==> src/rtl/barrier_gate_ctrl.sv <==
// ============================================================================
//  Module   : barrier_gate_ctrl
//  Purpose  : Shared parking barrier controller for an entry and an exit lane,
//             with occupancy tracking. Optional macro RR_ARB_EN selects
//             round-robin arbitration instead of fixed exit priority.
//  Revision : 1.0
// ============================================================================
`default_nettype none

module barrier_gate_ctrl #(
    parameter int CAPACITY = 16,
    parameter int CNT_W    = 5
) (
    input  logic             CLK,
    input  logic             RST,
    input  logic             MatrVal_In,
    input  logic [23:0]      Matricula_In,
    input  logic             MatrVal_Out,
    input  logic [23:0]      Matricula_Out,
    input  logic [6:0]       Q6,
    input  logic             Sensor,
    output logic             Barreira,
    output logic             Dir,
    output logic [23:0]      Matricula_Atual,
    output logic [CNT_W-1:0] Lugares,
    output logic             Cheio,
    output logic             Busy_In,
    output logic             Busy_Out,
    output logic             Passou,
    output logic             Timeout
);

    localparam logic [1:0] c_IDLE  = 2'd0;
    localparam logic [1:0] c_OPEN  = 2'd1;
    localparam logic [1:0] c_CLOSE = 2'd2;

    localparam logic [CNT_W-1:0] c_CAP  = CNT_W'(CAPACITY);
    localparam logic [CNT_W-1:0] c_ONE  = CNT_W'(1);
    localparam logic [CNT_W-1:0] c_ZERO = '0;

    logic [1:0]       r_state;
    logic [6:0]       r_cnt;
    logic             r_barreira;
    logic             r_dir;
    logic [23:0]      r_mat_atual;
    logic [CNT_W-1:0] r_lugares;
    logic             r_passou;
    logic             r_timeout;
    logic             r_busy_in;
    logic             r_busy_out;
    logic [23:0]      r_plate_in;
    logic [23:0]      r_plate_out;

    logic w_cheio;
    logic w_elig_in;
    logic w_elig_out;
    logic w_pick_in;
    logic w_pick_out;
    logic w_idle;
    logic w_grant_in;
    logic w_grant_out;
    logic w_grant;

    assign w_cheio    = (r_lugares == c_CAP);
    assign w_elig_in  = r_busy_in & ~w_cheio;
    assign w_elig_out = r_busy_out;

`ifdef RR_ARB_EN
    // r_dir holds the last granted lane; on a tie the other lane wins.
    assign w_pick_in  = w_elig_in & (~w_elig_out | ~r_dir);
`else
    // Exit wins ties: it frees a space that a blocked entry may need.
    assign w_pick_in  = w_elig_in & ~w_elig_out;
`endif
    assign w_pick_out = w_elig_out & ~w_pick_in;

    assign w_idle      = (r_state == c_IDLE);
    assign w_grant_in  = w_idle & w_pick_in;
    assign w_grant_out = w_idle & w_pick_out;
    assign w_grant     = w_grant_in | w_grant_out;

    // Strobes arriving while a lane is pending (including its grant cycle) are dropped.
    always_ff @(posedge CLK or posedge RST) begin
        if (RST) begin
            r_busy_in  <= 1'b0;
            r_plate_in <= 24'd0;
        end else if (w_grant_in) begin
            r_busy_in  <= 1'b0;
        end else if (MatrVal_In && !r_busy_in) begin
            r_busy_in  <= 1'b1;
            r_plate_in <= Matricula_In;
        end
    end

    always_ff @(posedge CLK or posedge RST) begin
        if (RST) begin
            r_busy_out  <= 1'b0;
            r_plate_out <= 24'd0;
        end else if (w_grant_out) begin
            r_busy_out  <= 1'b0;
        end else if (MatrVal_Out && !r_busy_out) begin
            r_busy_out  <= 1'b1;
            r_plate_out <= Matricula_Out;
        end
    end

    always_ff @(posedge CLK or posedge RST) begin
        if (RST) begin
            r_state     <= c_IDLE;
            r_cnt       <= 7'd0;
            r_barreira  <= 1'b0;
            r_dir       <= 1'b0;
            r_mat_atual <= 24'd0;
            r_lugares   <= c_ZERO;
            r_passou    <= 1'b0;
            r_timeout   <= 1'b0;
        end else begin
            r_passou  <= 1'b0;
            r_timeout <= 1'b0;
            case (r_state)
                c_IDLE: begin
                    if (w_grant) begin
                        r_state     <= c_OPEN;
                        r_barreira  <= 1'b1;
                        r_cnt       <= Q6;
                        r_dir       <= w_grant_in;
                        r_mat_atual <= w_grant_in ? r_plate_in : r_plate_out;
                    end
                end
                c_OPEN: begin
                    // A pass in the final open cycle still counts as a pass.
                    if (Sensor) begin
                        r_passou   <= 1'b1;
                        r_barreira <= 1'b0;
                        r_state    <= c_CLOSE;
                        if (r_dir) begin
                            r_lugares <= r_lugares + c_ONE;
                        end else if (r_lugares != c_ZERO) begin
                            r_lugares <= r_lugares - c_ONE;
                        end
                    end else if (r_cnt == 7'd0) begin
                        r_timeout  <= 1'b1;
                        r_barreira <= 1'b0;
                        r_state    <= c_CLOSE;
                    end else begin
                        r_cnt <= r_cnt - 7'd1;
                    end
                end
                c_CLOSE: begin
                    r_state <= c_IDLE;
                end
                default: begin
                    r_state    <= c_IDLE;
                    r_barreira <= 1'b0;
                end
            endcase
        end
    end

    assign Barreira        = r_barreira;
    assign Dir             = r_dir;
    assign Matricula_Atual = r_mat_atual;
    assign Lugares         = r_lugares;
    assign Cheio           = w_cheio;
    assign Busy_In         = r_busy_in;
    assign Busy_Out        = r_busy_out;
    assign Passou          = r_passou;
    assign Timeout         = r_timeout;

endmodule

`default_nettype wire

==> config.mk <==
export PLATFORM = asap7
export DESIGN_NAME = barrier_gate_ctrl
export DESIGN_NICKNAME = d
export VERILOG_FILES = /design/src/rtl/barrier_gate_ctrl.sv
export SDC_FILE = /design/constraint.sdc
export NUM_CORES = 1
export LEC_CHECK = 0
export ABC_AREA = 1
export ABC_CLOCK_PERIOD_IN_PS = 209
export CAP_MARGIN = 20
export CELL_PAD_IN_SITES_DETAIL_PLACEMENT = 0
export CELL_PAD_IN_SITES_GLOBAL_PLACEMENT = 1
export CORE_ASPECT_RATIO = 0.9
export CORE_MARGIN = 1.2
export CORE_UTILIZATION = 30
export CORNER = BC
export CTS_CLUSTER_SIZE = 16
export DETAILED_ROUTE_END_ITERATION = 7
export DONT_BUFFER_PORTS = 1
export GPL_TIMING_DRIVEN = 0
export PLACE_DENSITY_LB_ADDON = 0.1
export SLEW_MARGIN = 20
export SYNTH_ARGS = -nofsm -noshare
export SYNTH_HDL_FRONTEND = slang
export SYNTH_SLANG_ARGS = --single-unit
==> constraint.sdc <==
# times in ps, capacitances in fF
create_clock -name CLK -period 209 [get_ports CLK]
set_clock_uncertainty 5 [all_clocks]
set_input_delay 10.45 -clock CLK [delete_from_list [all_inputs] [get_ports CLK]]
set_output_delay 10.45 -clock CLK [all_outputs]
set_load 2 [all_outputs]
==> impl_results.md, run 1 <==
- Final Hold Vio Count: 0
- Minimum clock period: 202 ps
- CP max stage delay: 56 ps
- Drt first pass iters: 3
- Clk sink count: between 90 and 100
- PD cells: between 40000 and 50000 mW/mm^2
- Measured slew at the worst slew-check pin: 87.9 ps
- H-tree depth: 3
- Vias in the first global route: 4839
- Total CTS buffers: 9
- Post-synth top area cell: DFFASRHQNx1
- Setup ws final: 6.92 ps
- Wirelength per Cell: 1.78 microns
- WP data required: 240 ps
- Initial DRC count: 101
- First-pass GRT wire length: 2440 microns
- Fmax: 4950 MHz
- Routed vias/inst: 5.72
- Area contributors post-synth: DFFASRHQNx1, AO21x1, NOR2x1
- Worst-path cell chain: NAND2x2 -> NOR2x2 -> NAND2x1 -> OAI21x1 -> NAND2x2 -> BUFx3 -> NAND2x1 -> OAI21x1
- Clock buffer depth: 2
- Clock slew at reported path FFs: 22 ps
- Boundary Pins: 96
- CP arrival: roughly 230 ps
- Clock Latency Late Sink: between 40 and 50 ps
- Wirelength, routed: between 1500 and 2000 microns
- Synth-to-Final Area Change: 43.1%
- RSZ-0062 raised after global routing: yes
- Final worst path period share: 96.7%
- Max Cap Viol: 0
- Cell area after layout: roughly 94 sq um
- Status: finished, final reports clean
- P_leak: 43.3 nW
- Post-Syn Area: about 65 sq um
- HPWL Detailed: between 1000 and 1500 microns
- Final Net Count: around 860
- Vias: 5175
- FP Rows: 51
- Total GRT Usage: between 6 and 7%
- Worst vdd ir: 7.30 mV
- Detail Route Antenna Nets: 0
- Min Hold Slack: 2.99 ps
- Gp weighted congestion: 0.514
- Grt ovf: 0
- Core ar.: 213 sq um
- Top cell type's share of synthesized area: 53.3%
- Full die area: 295 sq um
- CTS tree: built
- Cell with the most instances after synthesis: DFFASRHQNx1
- Setup violations, final: 0
- Synth warn: 1
- CP max stage cell: DFFASRHQNx1
- DR DRC count: 0
- Async S/R FF share, synth: 100%
- Hold WC Path Type: input pin to flip-flop
- Proportion of layout cells with a drive suffix above 1: between 30% and 40%
- Main synth FF type: DFFASRHQNx1
- Place WS: -16.7 ps
- Number of synthesized register bits: 92
- Crit path kind: flip-flop to flip-flop
- Root buf cell: BUFx4
- Die X: 18.0 microns
- Slew margin rel.: 72.5%
- I/O Buffers: 0
- Crit path launch type: flip-flop
- Die height: 16.4 microns
- Overall power: 3.86 mW
- Finished Core Util: between 40% and 50%
- Worst Setup End Kind: flip-flop
- Commonest cells in the synthesized netlist: DFFASRHQNx1, INVx1, AO21x1
- Largest net degree at the start of global routing: 41
- Distinct cell type count after synthesis: 26
- N_diodes: 0
- Placed cell area: 73.1 sq um
- Post-synthesis cell count: 444
- Mapped Avg Cell Area: approximately 0.15 sq um
- Crit-path max FO: 5
- Initial Utilization: 30.7%
- Slew Limit Fails: 0
- Register area share after synthesis: 53.3%
-- kinds of logic (layout without fill, tap and decap cells) --
family          after synthesis  count (layout)  synth area share (%)
compound gates              125             125                  19.6
other cells                   1              92                0.0668
fa+ha+maj                     1               1                 0.312
xor+xnor                      7               7                  1.71
simple gates                124             124                  17.4
flops                        92              92                  53.3
buf+inv                      94             362                  7.57
-- state kept, by name (all words and copies together), names as in the netlist --
name and count:
Lugares 5, Barreira 1, r_cnt 7, r_plate_out 24, Matricula_Atual 24, Dir 1
Busy_Out 1, r_state 2, Timeout 1, Busy_In 1, r_plate_in 24, Passou 1
-- path summary, 6_finish.rpt --
kind / start / to / slack [ps] / cells past startpoint
min reg2reg: Matricula_Atual[10] / Matricula_Atual[10] / 33 / 1
max in group asynchronous: RST / r_plate_out[1] / 105 / 7
min in group asynchronous: RST / r_plate_out[14] / 5 / 5
min: Matricula_Out[0] / r_plate_out[0] / 3 / 5
max: r_cnt[1] / r_cnt[3] / 7 / 8
max reg2reg: r_cnt[1] / r_cnt[3] / 7 / 8
-- layout make-up --
class	count	area, sq um
multi-input combinational	257	25.7
sequential	92	34.9
timing repair buffer	252	19.1
tie	92	4.02
inverter	75	3.43
fill	1192	120
clock inverter	6	0.846
buffer	19	1.62
tap	102	2.97
clock buffer	10	1.15
-- routing by layer --
layer	share of wire [%]	track usage [%]	wire [microns]	vias up
M4	6.2	2.68	100	64
M5	3.3	1.91	53	0
M1	-	-	-	2023
M2	41	14.7	669	2903
M6	0	0	0	0
M3	49	13.0	790	185
M7	0	0	0	-
-- power breakdown --
group	internal [mW]	switching, mW
logic	0.988	1.12
registers	1.10	0.230
clock network	0.161	0.261
total	2.25	1.62
-- worst max-delay path: cells and delay by family, from the launching register on --
family	cells	cell delay, ps
flip-flops	1	56
buffers and inverters	1	19
AO/OA/AOI/OAI	2	29
AND/OR/NAND/NOR	5	76
-- repair_timing --
item                       in CTS  in global routing
gates resized for setup         3                  2
setup endpoints to repair      28                 24
hold buffers                  135                103
hold endpoints to repair      126                 57
setup buffers                   8                  4
pin swaps                       1                  0
-- cells in the final DEF (no fill, tap or decap), types with 2 or more instances in the layout --
master and count:
BUFx16f 2, INVx1 69, OAI21x1 38, BUFx4 9
NAND3x1 4, INVx5 4, AOI21x1 28, NOR2x2 2
INVx4 2, BUFx2 249, NAND2x2 2, BUFx6f 2
AO21x1 59, TIEHIx1 92, XOR2x2 7, AND3x1 34
BUFx3 16, DFFASRHQNx1 92, NAND2x1 14, INVx3 2
AND4x1 2, BUFx4f 2, NOR2x1 56, AND2x2 7
INVx2 3
-- through the flow --
step / TNS [ps] / instances
floorplan: 0 / 535
global placement: -2922 / 637
detailed placement: -338 / 639
CTS: 0 / 798
global route: 0 / 905
finish: 0 / 905
(Power assumes the default switching activity.)
==> inputs of run 2 (changes only) <==
--- a/config.mk
+++ b/config.mk
@@ -19,6 +19,7 @@
 export DONT_BUFFER_PORTS = 1
 export GPL_TIMING_DRIVEN = 0
 export PLACE_DENSITY_LB_ADDON = 0.1
+export REMOVE_ABC_BUFFERS = 1
 export SLEW_MARGIN = 20
 export SYNTH_ARGS = -nofsm -noshare
 export SYNTH_HDL_FRONTEND = slang
==> run 2 against run 1 <==
  * Flip-flop and latch count did not move
  * Non-clock buffer count fell by 16
  * Register-to-register slack improved by 3 ps
  * Fmax rose by 1.4%
  * Critical path type unchanged
  * Largest power group unchanged
==> impl_results.md, run 2 (same netlist as run 1, synthesis figures left out) <==
- Status: finished, final reports clean
- Placed cell area: 71.5 sq um
- Placed cells: 620
- Boundary Pins: 96
- Overall power: 3.69 mW
- Synth-to-Final Area Change: 41.1%
- Fillcell total: 1151
- Full die area: 295 sq um
- Clock Latency Late Sink: just under 50 ps
- Drt first pass iters: 4
- Net Sw Frac: 42.2%
- Critical path depth in cells: 7
- Fmax: 5020 MHz
- Die height: 16.4 microns
- PD cells: 39900 mW/mm^2
- Root buf cell: BUFx4
- Core ar.: 213 sq um
- FF-to-FF End: r_cnt[3]
- Clock buffer depth: 2
- Slew margin rel.: 69.2%
- Worst vdd ir: 8.83 mV
- HPWL Detailed: 947 microns
- P_leak: roughly 43 nW
- First-pass GRT wire length: around 2400 microns
- CP max stage cell: DFFASRHQNx1
- Vias: 5039
- Total GRT Usage: around 6.6%
- Crit path launch type: flip-flop
- CTS tree: built
- I/O Buffers: 0
- Clock slew at reported path FFs: 21 ps
- Detail Route Antenna Nets: 0
- Final cell count without fillers: 889
- Min Hold Slack: 2.59 ps
- Place WS: -78.4 ps
- WP data required: between 200 and 250 ps
- N_diodes: 0
- FP Rows: 51
- Total CTS buffers: 9
- Crit path kind: flip-flop to flip-flop
- Reg-to-reg slack, setup: 10 ps
- Proportion of layout cells with a drive suffix above 1: 37.9%
- Most frequent cells in the layout: BUFx2, DFFASRHQNx1, TIEHIx1
- Vias in the first global route: 4589
- Sw Pwr: 1.56 mW
- Wirelength per Cell: 1.78 microns
- Setup ws final: 9.80 ps
- Most common cell after layout, fill and taps aside: BUFx2
- Hold WC Path Type: input pin to flip-flop
- Minimum clock period: 199 ps
- DR DRC count: 0
- Max Cap Viol: 0
- Hold Path Depth: 6
- Seq pwr share: 36.3%
- Grt ovf: 0
- Slew Limit Fails: 0
- CP arrival: 229 ps
- Initial Utilization: 30.7%
- Hold Path Sink: r_cnt[6]
- Min-delay src: Q6[6]
- Worst Setup End Kind: flip-flop
- Gate power share: 52.8%
- Final worst path period share: a little over nine tenths
- CP max stage delay: 60 ps
- Setup violations, final: 0
- Initial DRC count: 67
- Routed vias/inst: 5.67
- Internal cell power: approximately 2.1 mW
- Cell area after layout: approximately 92 sq um
- Clk pwr share: 10.9%
- Worst path top cell family by delay: flip-flops
- Final Net Count: 844
- Most frequent CP cell: OAI21x1
- CP bufs+invs: 2
- H-tree depth: 3
- Die X: 18.0 microns
- RSZ-0062 raised after global routing: no
- Crit-path max FO: 9
- Gp weighted congestion: between 0.5 and 0.6
- R2r startpoint: r_state[0]
- Measured slew at the worst slew-check pin: about 99 ps
- Cells on worst reg2reg path: 7
- Wirelength, routed: approximately 1600 microns
- Clk sink count: 92
- Worst-path cell chain: INVx1 -> AND3x1 -> OAI21x1 -> NAND2x2 -> BUFx6f -> NAND2x1 -> OAI21x1
- Final Hold Vio Count: 0
- Largest net degree at the start of global routing: 50
[run 2: how the worst max path moves through the flow]
| stage | endpoint | slack [ps] | start |
|---|---|---|---|
| final | r_cnt[3] | 10 | r_state[0] |
| after global routing | r_cnt[3] | 2 | r_state[0] |
| after CTS | r_plate_in[5] | 2 | Busy_In |
| after detailed placement | Matricula_Atual[20] | -78 | Busy_In |
| after global placement | Matricula_Atual[1] | -79 | Busy_In |
| after floorplan | Matricula_Atual[0] | -27 | Busy_In |
[run 2: layout make-up]
cell class                 instances  area (sq um)  share of cell area (%)
clock buffer                      12          1.40                    1.52
clock inverter                     3         0.248                   0.268
inverter                          75          3.53                    3.82
multi-input combinational        257          25.8                    27.9
sequential                        92          34.9                    37.8
tap                              102          2.97                    3.22
tie                               92          4.02                    4.36
timing repair buffer             255          19.5                    21.1
timing repair inverter             1        0.0729                  0.0789
[run 2: tightest hold or removal path, cell delays in order]
cell and delay, ps:
BUFx2 10, BUFx2 12, AND3x1 11, BUFx2 12, NAND3x1 8, NAND2x1 6
[run 2: what timing repair did]
item	4_1_cts	5_1_grt
cloned	1	0
hold buffers	132	103
setup buffers	15	3
setup endpoints to repair	60	36
endpoints found under the hold margin	156	50
gates resized for setup	6	5
pin swaps	2	2
[run 2: power groups by stage]
stage / registers, mW / clock network (mW) / logic, mW
global route: 1.36 / 0.431 / 2.06
CTS: 1.34 / 0.413 / 1.86
finish: 1.34 / 0.401 / 1.95
global placement: 1.41 / 0 / 1.52
detailed placement: 1.41 / 0 / 1.53
floorplan: 1.37 / 0 / 1.36
[run 2: stage by stage]
step                util (%)  setup TNS [ps]
floorplan                  -            -976
global placement        33.2           -6650
detailed placement      33.5           -3752
CTS                     39.6               0
global route            43.3               0
finish                  43.3               0
[run 2: per-layer routing]
layer  up-vias  track usage (%)  wire length [microns]
M1        1992                -                      -
M2        2783             14.7                    654
M3         202             13.0                    772
M4          62             2.08                     96
M5           0             2.31                     61
M6           0                0                      0
M7           -                0                      0
==> inputs of run 3 (changes only) <==
--- a/config.mk
+++ b/config.mk
@@ -5,7 +5,6 @@
 export SDC_FILE = /design/constraint.sdc
 export NUM_CORES = 1
 export LEC_CHECK = 0
-export ABC_AREA = 1
 export ABC_CLOCK_PERIOD_IN_PS = 209
 export CAP_MARGIN = 20
 export CELL_PAD_IN_SITES_DETAIL_PLACEMENT = 0
==> run 3 against run 2 <==
  * Utilization rose by 2.6 points
  * Setup slack got worse by 5.0 ps
  * Critical path depth did not move
  * Routed wire length fell by 2.0%
  * Final area fell by 1.4%
  * Fmax fell by 2.4%
  * Register-to-register slack got worse by 5 ps
  * Sequential power rose by 7%
  * Critical endpoint unchanged
  * Largest cell class unchanged
  * Largest power group unchanged
==> impl_results.md, run 3 <==
- Wirelength per Cell: 1.84 microns
- Clk sink count: 92
- Async S/R FF share, synth: 100%
- CP arrival: 236 ps
- RSZ-0062 raised after global routing: yes
- Root buf cell: BUFx4
- N_diodes: 0
- Crit path kind: flip-flop to flip-flop
- Top cell type's share of synthesized area: 56.6%
- Overall power: 3.86 mW
- Drt first pass iters: 3
- Total GRT Usage: around 6.4%
- Crit path launch type: flip-flop
- Xor/xnor share of the synthesized area: 1.30%
- Total CTS buffers: 9
- Slew Limit Fails: 0
- Worst Setup End Kind: flip-flop
- Initial DRC count: 58
- Core ar.: 199 sq um
- Synth warn: 1
- Die height: 16.0 microns
- Register area share after synthesis: 56.6%
- Initial Utilization: between 30% and 40%
- M4 WL post-DR: approximately 120 microns
- First-pass GRT wire length: around 2200 microns
- PD cells: 42500 mW/mm^2
- Post-synthesis cell count: between 300 and 400
- Minimum clock period: 204 ps
- Crit-path max FO: 6
- P_leak: 44.5 nW
- Cells on worst reg2reg path: 7
- Final Hold Vio Count: 0
- M3 wire len: 747 microns
- Worst vdd ir: between 8 and 9 mV
- Critical Path Source: Lugares[3]
- HPWL Detailed: 910 microns
- Vias in the first global route: 4293
- DR DRC count: 0
- Measured slew at the worst slew-check pin: ~120 ps
- Distinct cell type count after synthesis: 31
- M2 wire length: a little over 600 microns
- Status: finished, final reports clean
- Critical path endpoint: r_cnt[3]
- Cell area after layout: 91.0 sq um
- Number of synthesized register bits: 92
- Grt ovf: 0
- Final Net Count: 803
- Clock Latency Late Sink: 49 ps
- Hold WC Path Type: input pin to flip-flop
- Max Cap Viol: 0
- Clock slew at reported path FFs: 21 ps
- Placed cell area: between 60 and 70 sq um
- FF-to-FF End: r_cnt[3]
- Largest net degree at the start of global routing: 33
- Gp weighted congestion: 0.528
- FP Rows: 49
- Post-Syn Area: 61.6 sq um
- Full die area: 280 sq um
- Simple-Gate Fraction of Synth Area: ~13%
- I/O Buffers: 0
- Proportion of layout cells with a drive suffix above 1: 50.1%
- Post-synth top area cell: DFFASRHQNx1
- Final worst path period share: 97.7%
- R2r startpoint: Lugares[3]
- Most frequent cells in the layout: BUFx2, DFFASRHQNx1, TIEHIx1
- Clock buffer depth: 2
- Boundary Pins: 96
- CTS tree: built
- Main combinational cell family by area after synthesis: compound AO/OA/AOI/OAI gates
- Most common cell after layout, fill and taps aside: BUFx2
- Main synth FF type: DFFASRHQNx1
- Commonest cells in the synthesized netlist: DFFASRHQNx1, NAND2x1, OA21x2
- Area contributors post-synth: DFFASRHQNx1, OA21x2, NAND2x1
- Wirelength, routed: ~1600 microns
- Synth-to-Final Area Change: 47.8%
- Vias: 4902
- WP data required: 241 ps
- Mapped Avg Cell Area: 0.162 sq um
- Compound-cell area share of the yosys netlist: 22.5%
- Cell with the most instances after synthesis: DFFASRHQNx1
- Slew margin rel.: 62.4%
- Adder-Cell Fraction of Synth Area: 0.331%
- Die X: approximately 18 microns
- H-tree depth: 3
- Detail Route Antenna Nets: 0
- Reg-to-reg slack, setup: ~4.8 ps
- Setup violations, final: 0
- Fmax: 4900 MHz
- Routed vias/inst: 5.80
[run 3: cell types whose count changed in the layout (fill, tap and decap cells not counted), moves of 21 or more]
cell and change:
AO21x1 -26, AOI21x1 -25, NOR2x1 -53, INVx1 -21, OAI21x1 -32, AND3x1 -27
OA21x2 +52, OAI22x1 +25, NAND2x1 +39
[run 3: layout make-up]
class | count | area (sq um)
clock inverters | 5 | 0.423
clock buffers | 11 | 1.27
multi-input cells | 219 | 23.3
repair buffers | 280 | 22.2
fillers | 1049 | 108
flip-flops and latches | 92 | 34.9
tie cells | 92 | 4.02
inverters | 48 | 2.14
well taps | 98 | 2.86
[run 3: routing by layer]
layer	vias up	track usage (%)	part of all wire [%]
M3	215	12.4	48
M5	0	2.13	3.9
M2	2738	13.8	40
M4	55	3.28	8.0
M7	-	0	0
M6	0	0	0
M1	1894	-	-
[run 3: metrics by stage]
step	TNS, ps	instances	setup slack, ps	hold WS (ps)	utilization [%]
2_1_floorplan	-2472	449	-99.1	5.34	-
3_3_place_gp	-9031	547	-148	6.22	33.5
3_5_place_dp	-2902	553	-146	6.29	34.5
4_1_cts	0	703	0.173	-34.1	40.5
5_1_grt	-1.61	845	-1.06	0.179	45.8
6_report	0	845	4.81	2.60	45.8
[run 3: logic make-up after synthesis]
| logic type | Yosys count |
|---|---|
| adder cells (fa/ha/maj) | 1 |
| XOR/XNOR | 5 |
| flip-flops | 92 |
| other | 1 |
| AND/OR/NAND/NOR | 85 |
| buffers and inverters | 70 |
| AO/OA/AOI/OAI | 126 |
[run 3: how the worst min path moves through the flow]
stage / slack [ps] / end / cells past startpoint / start
3_3_place_gp: 6 / Passou / 1 / Sensor
4_1_cts: -34 / r_plate_in[1] / 2 / Matricula_In[1]
5_1_grt: 0.2 / Matricula_Atual[5] / 6 / RST
3_5_place_dp: 6 / Passou / 1 / Sensor
6_report: 3 / r_cnt[2] / 6 / Q6[2]
2_1_floorplan: 5 / Passou / 1 / Sensor
[run 3: timing repair]
item | CTS | global route
setup buffers | 15 | 11
hold endpoints to repair | 128 | 52
pin swaps | 4 | 3
setup endpoints to repair | 36 | 36
hold buffers | 118 | 130
resized for setup | 5 | 3
gates cloned | 1 | 1
[run 3: report_power, final]
| part | internal (mW) | leakage, nW | switching [mW] | total (mW) |
|---|---|---|---|---|
| Clock | 0.161 | 1.30 | 0.241 | 0.402 |
| Sequential | 1.18 | 11.1 | 0.246 | 1.43 |
| Combinational | 1.10 | 32.1 | 0.939 | 2.04 |
[run 3: worst max-delay path, cell delays in order, from the launching register on]
cell,delay (ps)
DFFASRHQNx1,52
AND4x2,34
AO211x2,25
AOI211x1,13
BUFx3,20
BUFx6f,15
OAI21x1,7
AO21x2,17
